===== src/rtl/onehot_pkg.sv =====
// Shared types and decode helpers for the one-hot decoder buffer.
// The helpers work at the 256-line maximum; callers truncate to their WIDTH.
package onehot_pkg;

    localparam int MAX_W      = 256;
    localparam int MAX_CODE_W = 8;

    typedef enum logic [1:0] {
        ST_EMPTY,
        ST_ONE,
        ST_TWO
    } buf_state_e;

    function automatic logic [MAX_W-1:0] decode_onehot(input logic [MAX_CODE_W-1:0] code,
                                                       input logic none, input int width);
        logic [MAX_W-1:0] r;
        r = '0;
        for (int i = 0; i < MAX_W; i++)
            r[i] = !none && (i < width) && (i == int'(code));
        return r;
    endfunction

    function automatic logic code_err(input logic [MAX_CODE_W-1:0] code,
                                      input logic none, input int width);
        return !none && (int'(code) >= width);
    endfunction

    // Mask of every line at or below the index; empty for none or out-of-range.
    function automatic logic [MAX_W-1:0] decode_thermo(input logic [MAX_CODE_W-1:0] code,
                                                       input logic none, input int width);
        logic [MAX_W-1:0] r;
        r = '0;
        for (int i = 0; i < MAX_W; i++)
            r[i] = !none && (int'(code) < width) && (i <= int'(code));
        return r;
    endfunction

endpackage


===== src/rtl/onehot_skid2.sv =====
// Two-entry FIFO skid buffer; in_ready is registered so it never depends
// combinationally on out_ready.
module onehot_skid2
    import onehot_pkg::*;
#(
    parameter int W = 9
) (
    input  logic         clk,
    input  logic         rst,
    input  logic         in_valid,
    output logic         in_ready,
    input  logic [W-1:0] in_data,
    output logic         out_valid,
    input  logic         out_ready,
    output logic [W-1:0] out_data
);

    buf_state_e   state, state_nxt;
    logic [W-1:0] head, tail;
    logic         in_ready_q;
    logic         push, pop;

    assign push      = in_valid && in_ready_q;
    assign pop       = (state != ST_EMPTY) && out_ready;
    assign in_ready  = in_ready_q;
    assign out_valid = (state != ST_EMPTY);
    assign out_data  = head;

    always_ff @(posedge clk or posedge rst) begin
        if (rst) begin
            state      <= ST_EMPTY;
            in_ready_q <= 1'b1;
        end else begin
            state      <= state_nxt;
            in_ready_q <= (state_nxt != ST_TWO);
        end
    end

    always_comb begin
        state_nxt = state;
        case (state)
            ST_EMPTY: if (push) state_nxt = ST_ONE;
            ST_ONE: begin
                if (push && !pop)      state_nxt = ST_TWO;
                else if (pop && !push) state_nxt = ST_EMPTY;
            end
            ST_TWO:   if (pop) state_nxt = ST_ONE;
            default:  state_nxt = ST_EMPTY;
        endcase
    end

    // head is always the oldest word; tail only fills when head is blocked.
    always_ff @(posedge clk or posedge rst) begin
        if (rst) begin
            head <= '0;
            tail <= '0;
        end else begin
            case (state)
                ST_EMPTY: if (push) head <= in_data;
                ST_ONE: begin
                    if (push && pop) head <= in_data;
                    else if (push)   tail <= in_data;
                end
                ST_TWO:   if (pop) head <= tail;
                default: ;
            endcase
        end
    end

endmodule


===== src/rtl/onehot_decoder_buf.sv =====
// Index-to-one-hot decoder with a 2-entry skid buffer and delivered-word counter.
// Define ONEHOT_DECODER_BUF_THERMO_EN to add the buffered out_thermo mask.
module onehot_decoder_buf
    import onehot_pkg::*;
#(
    parameter  int WIDTH  = 8,
    parameter  int CNT_W  = 16,
    localparam int CODE_W = $clog2(WIDTH)
) (
    input  logic              clk,
    input  logic              rst,
    input  logic              in_valid,
    output logic              in_ready,
    input  logic [CODE_W-1:0] in_code,
    input  logic              in_none,
    output logic              out_valid,
    input  logic              out_ready,
    output logic [WIDTH-1:0]  out_onehot,
    output logic              out_err,
`ifdef ONEHOT_DECODER_BUF_THERMO_EN
    output logic [WIDTH-1:0]  out_thermo,
`endif
    input  logic              cnt_clr,
    output logic [CNT_W-1:0]  out_cnt
);

`ifdef ONEHOT_DECODER_BUF_THERMO_EN
    localparam int PW = 2*WIDTH + 1;
`else
    localparam int PW = WIDTH + 1;
`endif

    logic [MAX_CODE_W-1:0] code_ext;
    logic [WIDTH-1:0]      dec_onehot;
    logic                  dec_err;
    logic [PW-1:0]         in_pl, out_pl;

    assign code_ext   = MAX_CODE_W'(in_code);
    assign dec_onehot = WIDTH'(decode_onehot(code_ext, in_none, WIDTH));
    assign dec_err    = code_err(code_ext, in_none, WIDTH);

`ifdef ONEHOT_DECODER_BUF_THERMO_EN
    logic [WIDTH-1:0] dec_thermo;
    assign dec_thermo = WIDTH'(decode_thermo(code_ext, in_none, WIDTH));
    assign in_pl      = {dec_err, dec_onehot, dec_thermo};
    assign {out_err, out_onehot, out_thermo} = out_pl;
`else
    assign in_pl      = {dec_err, dec_onehot};
    assign {out_err, out_onehot} = out_pl;
`endif

    onehot_skid2 #(.W(PW)) u_skid (
        .clk       (clk),
        .rst       (rst),
        .in_valid  (in_valid),
        .in_ready  (in_ready),
        .in_data   (in_pl),
        .out_valid (out_valid),
        .out_ready (out_ready),
        .out_data  (out_pl)
    );

    // Clear wins over a same-cycle delivery.
    always_ff @(posedge clk or posedge rst) begin
        if (rst)
            out_cnt <= '0;
        else if (cnt_clr)
            out_cnt <= '0;
        else if (out_valid && out_ready && (out_cnt != {CNT_W{1'b1}}))
            out_cnt <= out_cnt + 1'b1;
    end

endmodule

===== config.mk =====
export PLATFORM = asap7
export DESIGN_NAME = onehot_decoder_buf
export DESIGN_NICKNAME = d
export VERILOG_FILES = /design/src/rtl/onehot_pkg.sv /design/src/rtl/onehot_skid2.sv /design/src/rtl/onehot_decoder_buf.sv
export SDC_FILE = /design/constraint.sdc
export NUM_CORES = 1
export LEC_CHECK = 0
export ABC_AREA = 1
export BUFFER_PORTS_ARGS = -buffer_cell BUFx2_ASAP7_75t_R
export CORE_MARGIN = 1
export CORE_UTILIZATION = 40
export CORNER = TC
export DETAILED_ROUTE_END_ITERATION = 8
export PLACE_DENSITY = 0.63
export RECOVER_POWER = 100
export SKIP_LAST_GASP = 1
export SYNTH_ARGS = -nofsm -noshare
export SYNTH_HDL_FRONTEND = slang
export SYNTH_HIERARCHICAL = 1
export SYNTH_MINIMUM_KEEP_SIZE = 0
export SYNTH_SLANG_ARGS = --single-unit
export TNS_END_PERCENT = 20

===== constraint.sdc =====
# times in ps, capacitances in fF
create_clock -name clk -period 920 [get_ports clk]
set_clock_uncertainty 20 [all_clocks]
set_input_delay 92 -clock clk [delete_from_list [all_inputs] [get_ports clk]]
set_output_delay 92 -clock clk [all_outputs]
set_load 2 [all_outputs]

### After elaboration in Yosys (flattened, before gate mapping)

Index checks and enable logic that the tools add are counted.

* RAM bits: 0
* output and inout port bits: 27
* latch bits: 0
* bits in registers: 37
* ROM bits: 0
* memories kept: 0

* add/subtract/negate cells: 1
* equal/unequal tests: 14
* bitwise gates (word level): 1
* $lt $le $gt $ge: 1
* multiply operators: 0
* muxes and demuxes: 11
* shifts and indexed selects: 0
* div/mod/pow operators: 0
* reduce and logical (&&, ||, !) cells: 25

Operators with widths (number)
* $mux W16: 2
* $mux W9: 3
* $pmux W9 S3: 1
* $add A16 B1 Y16 const B: 1
* $ne A16 B16 Y1 const B: 1
* $logic_and A1 B1 Y1: 15
* $eq A3 B3 Y1 const A: 4
* $logic_not A8 Y1: 1
* $mux W2: 4
* $eq A2 B3 Y1 const A: 2
* $ne A2 B1 Y1 const B: 3
* $pmux W2 S3: 1
* $ge A3 B4 Y1 const B: 1
* $reduce_and A4 Y1: 1
* $reduce_bool A2 Y1: 2
* $eq A1 B3 Y1 const A: 1
* $logic_not A1 Y1: 3
* $reduce_and A3 Y1: 1
* $reduce_bool A3 Y1: 1
* $eq A2 B1 Y1 const B: 1
* $eq A2 B2 Y1 const B: 1
* $logic_not A2 Y1: 1
* $ne A2 B2 Y1 const B: 1
* $not A1 Y1: 1

### Depth between registers and ports, before layout

Gate-level depths: netlist (run 1).

* word-level depth: 7
* mapped depth: 9
* depth with buffers taken out: 8

### Hierarchy

The synthesis (run 1) kept the hierarchy.

By module, submodules not included
* onehot_decoder_buf: cells each 165, sequential area each 6.065 um2, instances 1, area each 19.960 um2
* onehot_skid2: cells each 130, sequential area each 7.961 um2, instances 1, area each 18.896 um2

### Worst setup path before layout (run 1)

No wires, ideal clock.

* path kind: register to register
* start point: reg u_skid.state[1]
* end point: reg out_cnt[10]
* arrival time: 270.3 ps
* stages on the path, launching flop included: 10
* path slack: 604.7 ps
* library setup time: 25.0 ps
* data required time: 875.0 ps
* cells stage by stage: DFFASRHQNx1 -> BUFx6f -> BUFx2 -> NAND2x1 -> AND2x2 -> INVx1 -> AOI21x1 -> BUFx6f -> NOR3x1 -> AOI21x1

* word-level cells in the longest chain between the ends: 4

Ends and longest elaborated chain
* start: declaration: RTL line onehot_skid2.sv:18 `buf_state_e state, state_nxt;`
* start signal: assignment: RTL line onehot_skid2.sv:34 `state <= state_nxt;`
* $reduce_bool A2 Y1: RTL line onehot_skid2.sv:26 `assign out_valid = (state != ST_EMPTY);`
* net out_valid: RTL line onehot_decoder_buf.sv:16 `output logic out_valid,`
* $logic_and A1 B1 Y1 (2 in a row): RTL line onehot_decoder_buf.sv:69 `else if (out_valid && out_ready && (out_cnt != {CNT_W{1'b1}}))`
* $reduce_bool A2 Y1 (no source line)
* end signal: assignment: RTL line onehot_decoder_buf.sv:70 `out_cnt <= out_cnt + 1'b1;`
* end: declaration: RTL line onehot_decoder_buf.sv:24 `output logic [CNT_W-1:0] out_cnt`

The timed path passes the listed nets, and every way through them passes these cells.
A chain may end at the register's enable or synchronous reset.

### Worst setup path in the final report (run 1)

* start point: reg u_skid.state[1]
* end point: reg out_cnt[14]

* word-level cells in the longest chain between the ends: 4

Ends and longest elaborated chain (RTL line)
* $reduce_bool A2 Y1: onehot_skid2.sv:26
* $logic_and A1 B1 Y1 (2 in a row): onehot_decoder_buf.sv:69
* $reduce_bool A2 Y1 (no source line)

No other way between the ends.

==> impl_results.md, run 1 <==
- Root Buffer: BUFx2
- Post-Syn Area per Cell: 0.132 um2
- 1st-iter DRT viols: 30
- Ports: 36
- Worst reg-to-reg path cell count: 8
- Post-synthesis simple-gate area fraction: 33.3%
- Starting Density: 40.7%
- Final setup fails: 0
- Stages on the worst setup path: 8
- Synthesis-stage register bit count: 37
- CTS tree: built
- Pwr Density: 5000 nW/um2
- Die Ht: 11.9 um
- Largest family of logic cells by synthesized area: simple AND/OR/NAND/NOR gates
- Worst Path Required: 946 ps
- Highest Signal Layer: M5
- Grt ovf: 0
- PortBufs: 35
- TritonRoute pass-1 iters: 2
- HP Class: register to register
- Routed wl M4: 59 um
- Largest net degree at the start of global routing: 24
- Number of remaining DRC errors: 0
- Worst EP arrival: 498 ps
- Max IR drop VDD: 0.00135 V
- Crit path buf inv count: 3
- Seq/Total Area, Yosys: 36.1%
- Switching share of power: 47.2%
- Wl on M2: 304 um
- Comb power frac: 49.9%
- Post-synth cell types: 28
- CTS resizes: 0
- Core area: 95.5 um2
- Leakage: 26.7 nW
- CP Cell Sequence: NAND2x1 -> AND2x2 -> INVx1 -> AOI21x1 -> BUFx2 -> NOR2x1 -> INVx1 -> AOI21x1
- Pwr Total: 221 uW
- First-pass GRT wire length: 1.13 mm
- Vias in the first global route: 2383
- DR WL M3: 303 um
- Tcrit/Tclk final: 51.3%
- DRT Wirelength: 689 um
- # hold bufs at CTS: 0
- Fin crit period: 472 ps
- Synth warn: 33
- Post-route ant nets: 0
- Max-cap violation count: 0
- Worst reg2reg path startpoint: u_skid/state[1]
- Compound-Gate Fraction of Synth Area: 20.5%
- Fin. max-slew vios: 0
- Worst-path fanout max: 14
- CP peak stage delay: 128 ps
- Synth-to-Final Area Change: 13.6%
- Critical path's slowest cell: DFFASRHQNx1
- Nets: 369
- Share of layout cells above drive strength 1: 19.4%
- GRT Overall Usage: 6.30%
- Internal power: 117 uW
- Fillcell total: 508
- Switching power: 104 uW
- Max Clk Rate: 2120 MHz
- Post-DR vias/cell: 5.99
- Sequential power share: 38.3%
- CTS buffer count: 5
- Fin util: 46.2%
- Clock sink count: 37
- Commonest non-fill, non-tap cells in the layout: 42 x INVx1, 42 x NAND2x1, 42 x BUFx2
- Crit path to: out_cnt[14]
- CP delay by family, top: buffers and inverters
- DR WL/cell: 1.59 um
- Post-synthesis adder-cell area fraction: 0%
- Rows: 36
- Gpl congestion: 0.536
- Cell Area, Synth: 38.9 um2
- Post-CTS Setup Inserts: 0
- Die width: 11.9 um
- Register-to-register setup slack: 448 ps
- H-tree levels: 2
- Worst-path clk slew: 36 ps
- Worst-Margin Slew: 220 ps
- Via Count: 2587
- HPWL reported at the end of detailed placement: 526 um
- Outcome: completed
- Worst setup startpoint: u_skid/state[1]
- Reg2reg end: out_cnt[14]
- Die ar.: 141 um2
- Post-synthesis cell count: 295
- Xor and xnor area share after synthesis: 0.826%
- CP Launch Type: register
- Worst setup path class: register to register
- RSZ-0062 raised after global routing: no
- Inserted Diodes: 0
- Final hold vios: 0
- Final setup TNS: 0 ps
- CTS Buffer Depth: 2
- Slew HR: 31.4%
- Skew-Pair Late Insertion Delay: 54 ps
- Critical Path End Type: register
- Clk pwr share: 11.8%
## cell usage after synthesis
cell type     n  area (um2)
NOR2x1       40        3.50
INVx2         3       0.175
XNOR2x2       1       0.160
AO21x1        5       0.437
TIELOx1       1      0.0437
AND3x1        5       0.437
NAND2x1      41        3.59
BUFx2         4       0.292
OAI21x1      32        3.73
NOR3x1       18        2.89
OA21x2       11        1.12
NAND3x1       3       0.481
NOR2x2        4       0.583
AO31x2        1       0.233
OR2x2         1      0.0875
XOR2x2        1       0.160
DFFASRHQNx1  37        14.0
AND4x1        4       0.408
TIEHIx1       2      0.0875
AO21x2        1       0.102
INVx1        39        1.71
INVx3         2       0.146
AND2x2        4       0.350
OR3x1         2       0.175
NAND2x2       3       0.437
AOI21x1      20        2.33
BUFx3         5       0.437
BUFx6f        5       0.729
## worst min-delay path by stage
stage                       startpoint                  to  slack, ps  depth (start not counted)
floorplan                   out_cnt[2]          out_cnt[2]         43                          1
global placement    u_skid/out_data[1]  u_skid/out_data[1]         47                          3
detailed placement  u_skid/out_data[1]  u_skid/out_data[1]         47                          3
CTS                 u_skid/out_data[3]  u_skid/out_data[3]         45                          3
global route                out_cnt[2]          out_cnt[2]         45                          1
finish                      out_cnt[2]          out_cnt[2]         42                          1
## power groups by stage
stage	logic (mW)	registers (mW)	clock network, mW
floorplan	0.104	0.0802	0
global placement	0.111	0.0863	0
global route	0.117	0.0859	0.0273
finish	0.110	0.0847	0.0260
detailed placement	0.113	0.0865	0
CTS	0.114	0.0849	0.0264
## registers in the layout (all words and copies together), names as in the netlist
signal and count:
u_skid/out_data 9, u_skid/in_ready 1, out_cnt 16, u_skid/state 2, u_skid/tail 9
## area by class of cell
class,count,area (um2),share of cell area [%]
repair buffers,36,2.62,5.95
multi-input cells,197,21.1,47.8
clock buffers,7,0.612,1.39
well taps,72,2.10,4.76
inverters,44,1.97,4.46
tie cells,39,1.71,3.87
flip-flops and latches,37,14.0,31.8
## metal layers
metal,track usage (%),vias to the layer above
M4,2.27,23
M5,1.69,0
M2,16.0,1440
M6,0,0
M1,-,1020
M3,11.1,104
M7,0,-
## logic make-up (layout without fill, tap and decap cells)
group                     Yosys count  in the layout
and+or+nand+nor                   125            125
AOI/OAI and AO/OA                  70             70
buffers and inverters              58             87
DFF                                37             37
other                               3             39
xor gates and xnor gates            2              2
## metrics by stage
stage / setup WS, ps / hold WS [ps] / area [um2] / cells
6_report: 448 / 41.7 / 44.1 / 432
5_1_grt: 431 / 45.1 / 44.1 / 432
4_1_cts: 504 / 44.8 / 44.4 / 432
3_5_place_dp: 509 / 46.8 / 43.8 / 425
3_3_place_gp: 495 / 46.5 / 43.6 / 424
2_1_floorplan: 605 / 42.7 / 40.4 / 331
Note: power is estimated with default switching activity, not from simulation.
==> inputs of run 2 (changes only) <==
--- a/config.mk
+++ b/config.mk
@@ -11,7 +11,7 @@
 export CORE_UTILIZATION = 40
 export CORNER = TC
 export DETAILED_ROUTE_END_ITERATION = 8
-export PLACE_DENSITY = 0.63
+export PLACE_DENSITY = 0.65
 export RECOVER_POWER = 100
 export SKIP_LAST_GASP = 1
 export SYNTH_ARGS = -nofsm -noshare
==> constraint.sdc (replaced) <==
# times in ps, capacitances in fF
create_clock -name clk -period 400 [get_ports clk]
set_clock_uncertainty 20 [all_clocks]
set_input_delay 40 -clock clk [delete_from_list [all_inputs] [get_ports clk]]
set_output_delay 40 -clock clk [all_outputs]
set_load 2 [all_outputs]
==> run 2 against run 1 <==
- the flow now finishes with violations (hold timing)
- die area stayed put
- first-iteration DRC count up 77%
- non-clock buffer count increased by 5
- fmax grew 35%
- global-route usage about the same
- register-to-register slack worse by 400 ps
- via count grew 0.97%
- worst setup slack got worse by 400 ps
- clock power rose to 2.8 times the previous value
- critical path type unchanged
- largest cell class unchanged
==> impl_results.md, run 2 (synthesis gave the netlist of run 1 again) <==
- Rows: 36 (unchanged)
- RSZ-0062 raised after global routing: no (unchanged)
- Clock sink count: 37 (unchanged)
- Hold_ws: -0.771 ps (was 41.7 ps)
- TritonRoute pass-1 iters: 2 (unchanged)
- # hold bufs at CTS: 1 (was 0)
- Final Cell Area: 44.8 um2 (was 44.1 um2)
- Hold path cells: 4 (was 1)
- Highest Signal Layer: M5 (unchanged)
- Die Ht: 11.9 um (unchanged)
- Commonest non-fill, non-tap cell in the layout: BUFx2
- GRT Overall Usage: 6.33% (was 6.30%)
- DR WL/cell: 1.59 um (about the same)
- Worst-path clk slew: 35 ps (was 36 ps)
- Pwr Density: 11800 nW/um2 (was 5000 nW/um2)
- Nets: 374 (was 369)
- Max IR drop VDD: 0.00304 V (was 0.00135 V)
- Outcome: complete, but fails checks (was completed)
- Starting Density: 40.7% (unchanged)
- Worst Path Required: 427 ps (was 946 ps)
- DRT Wirelength: 695 um (was 689 um)
- Area occupied by registers: 14.0 um2 (unchanged)
- Post-DP Area: 44.1 um2 (was 43.8 um2)
- Synth-to-Final Area Change: 15.3% (was 13.6%)
- CP peak stage delay: 86 ps (was 128 ps)
- Routed wl M4: 53 um (was 59 um)
- 1st-iter DRT viols: 53 (was 30)
- Die width: 11.9 um (unchanged)
- Critical path's slowest cell: DFFASRHQNx1 (unchanged)
- Max Clk Rate: 2870 MHz (was 2120 MHz)
- Fin. max-slew vios: 0 (unchanged)
- DR WL M3: 317 um (was 303 um)
- Grt ovf: 0 (unchanged)
- Multi-input logic area: 21.2 um2 (was 21.1 um2)
- Leakage: 27.6 nW (was 26.7 nW)
- Skew-Pair Late Insertion Delay: 55 ps (was 54 ps)
- Share of layout cells above drive strength 1: 21.0% (was 19.4%)
- Worst EP arrival: 375 ps (was 498 ps)
- Inserted Diodes: 0 (unchanged)
- Gpl congestion: 0.546 (was 0.536)
- Worst-path fanout max: 9 (was 14)
- H-tree levels: 2 (unchanged)
- Wl on M2: 301 um (was 304 um)
- Reg2reg end: out_cnt[13] (was out_cnt[14])
- Vias in the first global route: 2464 (was 2383)
- Post-route ant nets: 0 (unchanged)
- Via Count: 2612 (was 2587)
- Post-DR vias/cell: 5.96 (was 5.99)
- Max-cap violation count: 0 (unchanged)
- Core area: 95.5 um2 (unchanged)
- Commonest non-fill, non-tap cells in the layout: 46 x BUFx2, 42 x INVx1, 42 x NAND2x1 (was 42 x INVx1, 42 x NAND2x1, 42 x BUFx2)
- Final setup fails: 0 (unchanged)
- CP Cell Sequence: NOR2x1 -> NAND2x1 -> NOR2x2 -> AOI21x1 -> NOR2x2 -> INVx1 -> AOI21x1 (was NAND2x1 -> AND2x2 -> INVx1 -> AOI21x1 -> BUFx2 -> NOR2x1 -> INVx1 -> AOI21x1)
- Final setup TNS: 0 ps (unchanged)
- CTS resizes: 0 (unchanged)
- Hold Startpoint: out_ready (was out_cnt[2])
- CTS Buffer Depth: 2 (unchanged)
- Worst-Margin Slew: 186 ps (was 220 ps)
- Die ar.: 141 um2 (unchanged)
- First-pass GRT wire length: 1.14 mm (was 1.13 mm)
- HP Class: input pin to register (was register to register)
- Worst reg-to-reg path cell count: 7 (was 8)
- PortBufs: 35 (unchanged)
- Tcrit/Tclk final: 87.1% (was 51.3%)
- CTS buffer count: 5 (unchanged)
- Slew HR: 41.9% (was 31.4%)
- Largest net degree at the start of global routing: 24 (unchanged)
- Register-to-register setup slack: 52 ps (was 448 ps)
- Largest Register: out_cnt (unchanged)
- Ports: 36 (unchanged)
- CP Launch Type: register (unchanged)
- CTS tree: built (unchanged)
- Worst reg2reg path startpoint: out_cnt[5] (was u_skid/state[1])
- Failing checks: hold timing
- Worst setup path class: register to register (unchanged)
- HPWL reported at the end of detailed placement: 529 um (was 526 um)
- Root Buffer: BUFx2 (unchanged)
- Final hold vios: 1 (was 0)
- Fillcell total: 528 (was 508)
- Hold path endpoint: u_skid/state[1] (was out_cnt[2])
- Fin crit period: 348 ps (was 472 ps)
- Number of remaining DRC errors: 0 (unchanged)
- Critical Path End Type: register (unchanged)
- Post-CTS Setup Inserts: 0 (unchanged)
- Max reg flops: 16 (unchanged)
run 2: final cells by class:
type / count / area share (%)
Sequential cell: 37 / 31.3
Clock buffer: 8 / 1.89
Inverter: 44 / 4.39
Timing Repair Buffer: 41 / 6.70
Tap cell: 72 / 4.69
Tie cell: 39 / 3.81
Multi-Input combinational cell: 197 / 47.2
run 2: how the worst max path moves through the flow:
stage / to / depth (start not counted) / from / slack, ps
after floorplan: out_cnt[10] / 9 / u_skid/state[1] / 85
after global placement: out_cnt[14] / 7 / out_cnt[5] / 73
after detailed placement: out_cnt[13] / 7 / out_cnt[5] / 67
after CTS: out_cnt[14] / 7 / out_cnt[5] / 65
after global routing: out_cnt[14] / 7 / out_cnt[5] / 35
final: out_cnt[13] / 7 / out_cnt[5] / 52
run 2: metal layers:
layer | global-route usage [%] | up-vias
M7 | 0 | -
M5 | 1.90 | 0
M2 | 15.6 | 1439
M3 | 11.8 | 116
M1 | - | 1031
M4 | 1.95 | 26
M6 | 0 | 0
run 2: worst max-delay path: cells and delay by family, from the launching register on:
kind	cells	cell delay [ps]
simple gates	4	100
compound gates	2	71
buf+inv	1	59
flops	1	86
run 2: through the flow:
step / hold WS (ps) / setup slack, ps / power, mW / std cells / util [%]
6_report: -0.771 / 51.7 / 0.528 / 438 / 46.9
2_1_floorplan: 31.3 / 84.7 / 0.423 / 331 / -
5_1_grt: -2.19 / 35.3 / 0.550 / 438 / 46.9
4_1_cts: 3.00 / 65.1 / 0.536 / 438 / 47.1
3_5_place_dp: 45.4 / 67.2 / 0.465 / 429 / 46.1
3_3_place_gp: 44.6 / 73.2 / 0.463 / 429 / 46.1
run 2: report_power, final:
| group | leakage (nW) | total, mW | internal (mW) | switching, mW |
|---|---|---|---|---|
| clock | 1.02 | 0.0735 | 0.0360 | 0.0375 |
| sequential | 6.08 | 0.187 | 0.153 | 0.0332 |
| combinational | 20.5 | 0.268 | 0.0952 | 0.172 |
| total | 27.6 | 0.528 | 0.284 | 0.243 |
==> inputs of run 3 (changes only) <==
--- a/config.mk
+++ b/config.mk
@@ -13,6 +13,7 @@
 export DETAILED_ROUTE_END_ITERATION = 8
 export PLACE_DENSITY = 0.65
 export RECOVER_POWER = 100
+export REMOVE_ABC_BUFFERS = 1
 export SKIP_LAST_GASP = 1
 export SYNTH_ARGS = -nofsm -noshare
 export SYNTH_HDL_FRONTEND = slang
==> run 3 against run 2 <==
- the flow still finishes with violations (hold timing)
- clock power is 24% lower
- first-iteration DRC count is 17% lower
- sequential power hardly changed
- sequential share of layout area is 0.14 points higher
- core utilization is 0.21 points lower
- final cell count is 0.23% higher
- register-to-register slack worse by 12 ps
- global-route usage is 0.23 points higher
==> impl_results.md, run 3 (synthesis gave the netlist of run 1 again) <==
- Die width: 11.9 um (unchanged)
- Skew-Pair Late Insertion Delay: 53 ps (was 55 ps)
- Post-DP Area: 44.1 um2 (about the same)
- Non-Filler Instances: 439 (was 438)
- Synth-to-Final Area Change: 14.8% (was 15.3%)
- CP Cell Sequence: NOR2x1 -> NAND2x1 -> NOR2x1 -> AOI21x1 -> BUFx2 -> NOR2x2 -> INVx3 -> AOI21x1 (was NOR2x1 -> NAND2x1 -> NOR2x2 -> AOI21x1 -> NOR2x2 -> INVx1 -> AOI21x1)
- Dpl cells: 430 (was 429)
- Leakage: 27.2 nW (was 27.6 nW)
- Final Cell Area: 44.6 um2 (was 44.8 um2)
- Core area: 95.5 um2 (unchanged)
- Critical path's slowest cell: DFFASRHQNx1 (unchanged)
- HPWL reported at the end of detailed placement: 543 um (was 529 um)
- Outcome: complete, but fails checks (unchanged)
- Root Buffer: BUFx2 (unchanged)
- Die ar.: 141 um2 (unchanged)
- Ports: 36 (unchanged)
- HP Class: input pin to register (unchanged)
- Pwr Density: 11500 nW/um2 (was 11800 nW/um2)
- 1st-iter DRT viols: 44 (was 53)
- First-pass GRT wire length: 1.18 mm (was 1.14 mm)
- Worst-path clk slew: 34 ps (was 35 ps)
- Multi-input logic area: 21.1 um2 (was 21.2 um2)
- Clock sink count: 37 (unchanged)
- Final setup fails: 0 (unchanged)
- Worst-Margin Slew: 187 ps (was 186 ps)
- Largest net degree at the start of global routing: 23 (was 24)
- CTS buffer count: 5 (unchanged)
- CTS Buffer Depth: 2 (unchanged)
- Starting Density: 40.7% (unchanged)
- Hold_ws: -1.97 ps (was -0.771 ps)
- Worst setup startpoint: out_cnt[5] (unchanged)
- Nets: 375 (was 374)
- Largest Register: out_cnt (unchanged)
- Rows: 36 (unchanged)
- Failing checks: hold timing (unchanged)
- DR WL/cell: 1.61 um (was 1.59 um)
- RSZ-0062 raised after global routing: no (unchanged)
- Worst Path Required: 428 ps (was 427 ps)
- Hold Startpoint: out_ready (unchanged)
- Die Ht: 11.9 um (unchanged)
- Commonest non-fill, non-tap cells in the layout: 48 x BUFx2, 42 x NAND2x1, 41 x INVx1, 41 x NOR2x1 (was 46 x BUFx2, 42 x INVx1, 42 x NAND2x1)
- Via Count: 2606 (was 2612)
- Fin. max-slew vios: 0 (unchanged)
- CP Launch Type: register (unchanged)
- GRT Overall Usage: 6.56% (was 6.33%)
- Slew HR: 41.6% (was 41.9%)
- Worst reg2reg path startpoint: out_cnt[5] (unchanged)
- Grt ovf: 0 (unchanged)
- Area occupied by registers: 14.0 um2 (unchanged)
- Post-route ant nets: 0 (unchanged)
- Critical Path End Type: register (unchanged)
- Post-CTS Setup Inserts: 0 (unchanged)
- CP peak stage delay: 86 ps (about the same)
- Worst-path fanout max: 9 (unchanged)
- Post-DR vias/cell: 5.94 (was 5.96)
- Commonest non-fill, non-tap cell in the layout: BUFx2 (unchanged)
- Final hold vios: 1 (unchanged)
- PortBufs: 35 (unchanged)
- Fin crit period: 361 ps (was 348 ps)
- Worst EP arrival: 389 ps (was 375 ps)
- Number of remaining DRC errors: 0 (unchanged)
- Max-cap violation count: 0 (unchanged)
- Share of layout cells above drive strength 1: 21.3% (was 21.0%)
- Fillcell total: 532 (was 528)
- TritonRoute pass-1 iters: 3 (was 2)
- Max IR drop VDD: 0.00259 V (was 0.00304 V)
- Vias in the first global route: 2543 (was 2464)
- Worst setup path class: register to register (unchanged)
- Inserted Diodes: 0 (unchanged)
- Max Clk Rate: 2770 MHz (was 2870 MHz)
- CTS tree: built (unchanged)
- Gpl congestion: 0.549 (was 0.546)
- Final setup TNS: 0 ps (unchanged)
- Tcrit/Tclk final: 90.1% (was 87.1%)
- DRT Wirelength: 705 um (was 695 um)
- Max reg flops: 16 (unchanged)
- H-tree levels: 2 (unchanged)
[run 3: worst max-delay path, delay by kind of cell (launching register included)]
family          cells  cell delay [ps]
buf+inv             2               83
flops               1               86
compound gates      2               60
simple gates        4              101
[run 3: power breakdown]
group	total, mW	internal, mW	switching [mW]
Sequential	0.187	0.153	0.0338
Combinational	0.269	0.0954	0.173
Clock	0.0557	0.0200	0.0356
[run 3: layout make-up]
class                           instances  share of cell area [%]
Timing Repair Buffer                   42                    6.93
Clock buffer                            8                    1.31
Sequential cell                        37                    31.4
Inverter                               44                    4.48
Tie cell                               39                    3.82
Multi-Input combinational cell        197                    47.3
Tap cell                               72                    4.71
[run 3: per-layer routing]
layer,track usage (%),up-vias,routed length [um],part of all wire (%)
M1,-,1033,-,-
M2,14.1,1449,268,38
M3,14.1,99,369,52
M4,1.95,25,45,6.4
M5,1.72,0,22,3.1
M6,0,0,0,0
M7,0,-,0,0
[run 3: worst paths after layout]
path / slack (ps) / to / cells past startpoint
worst max-delay path: 39 / out_cnt[14] / 8
worst min-delay path: -2 / u_skid/state[1] / 4
worst max register to register: 39 / out_cnt[14] / 8
worst min register to register: 40 / out_cnt[2] / 1
max in group asynchronous: 254 / u_skid/in_ready / 3
min in group asynchronous: 14 / out_cnt[4] / 3
[run 3: through the flow]
stage               hold slack [ps]  worst slack, ps  total power [mW]  utilization [%]
floorplan                      25.7            -10.2             0.400                -
global placement               44.6             72.0             0.462             46.2
detailed placement             45.6             65.7             0.465             46.2
CTS                           0.817             59.3             0.519             46.9
global route                  -3.87             25.0             0.535             46.7
finish                        -1.97             39.5             0.512             46.7
[run 3: repair_timing]
action                     in CTS  in global routing
hold endpoints to repair       16                  0
hold buffers                    1                  0
setup endpoints to repair       0                  0
gates resized for setup         0                  0
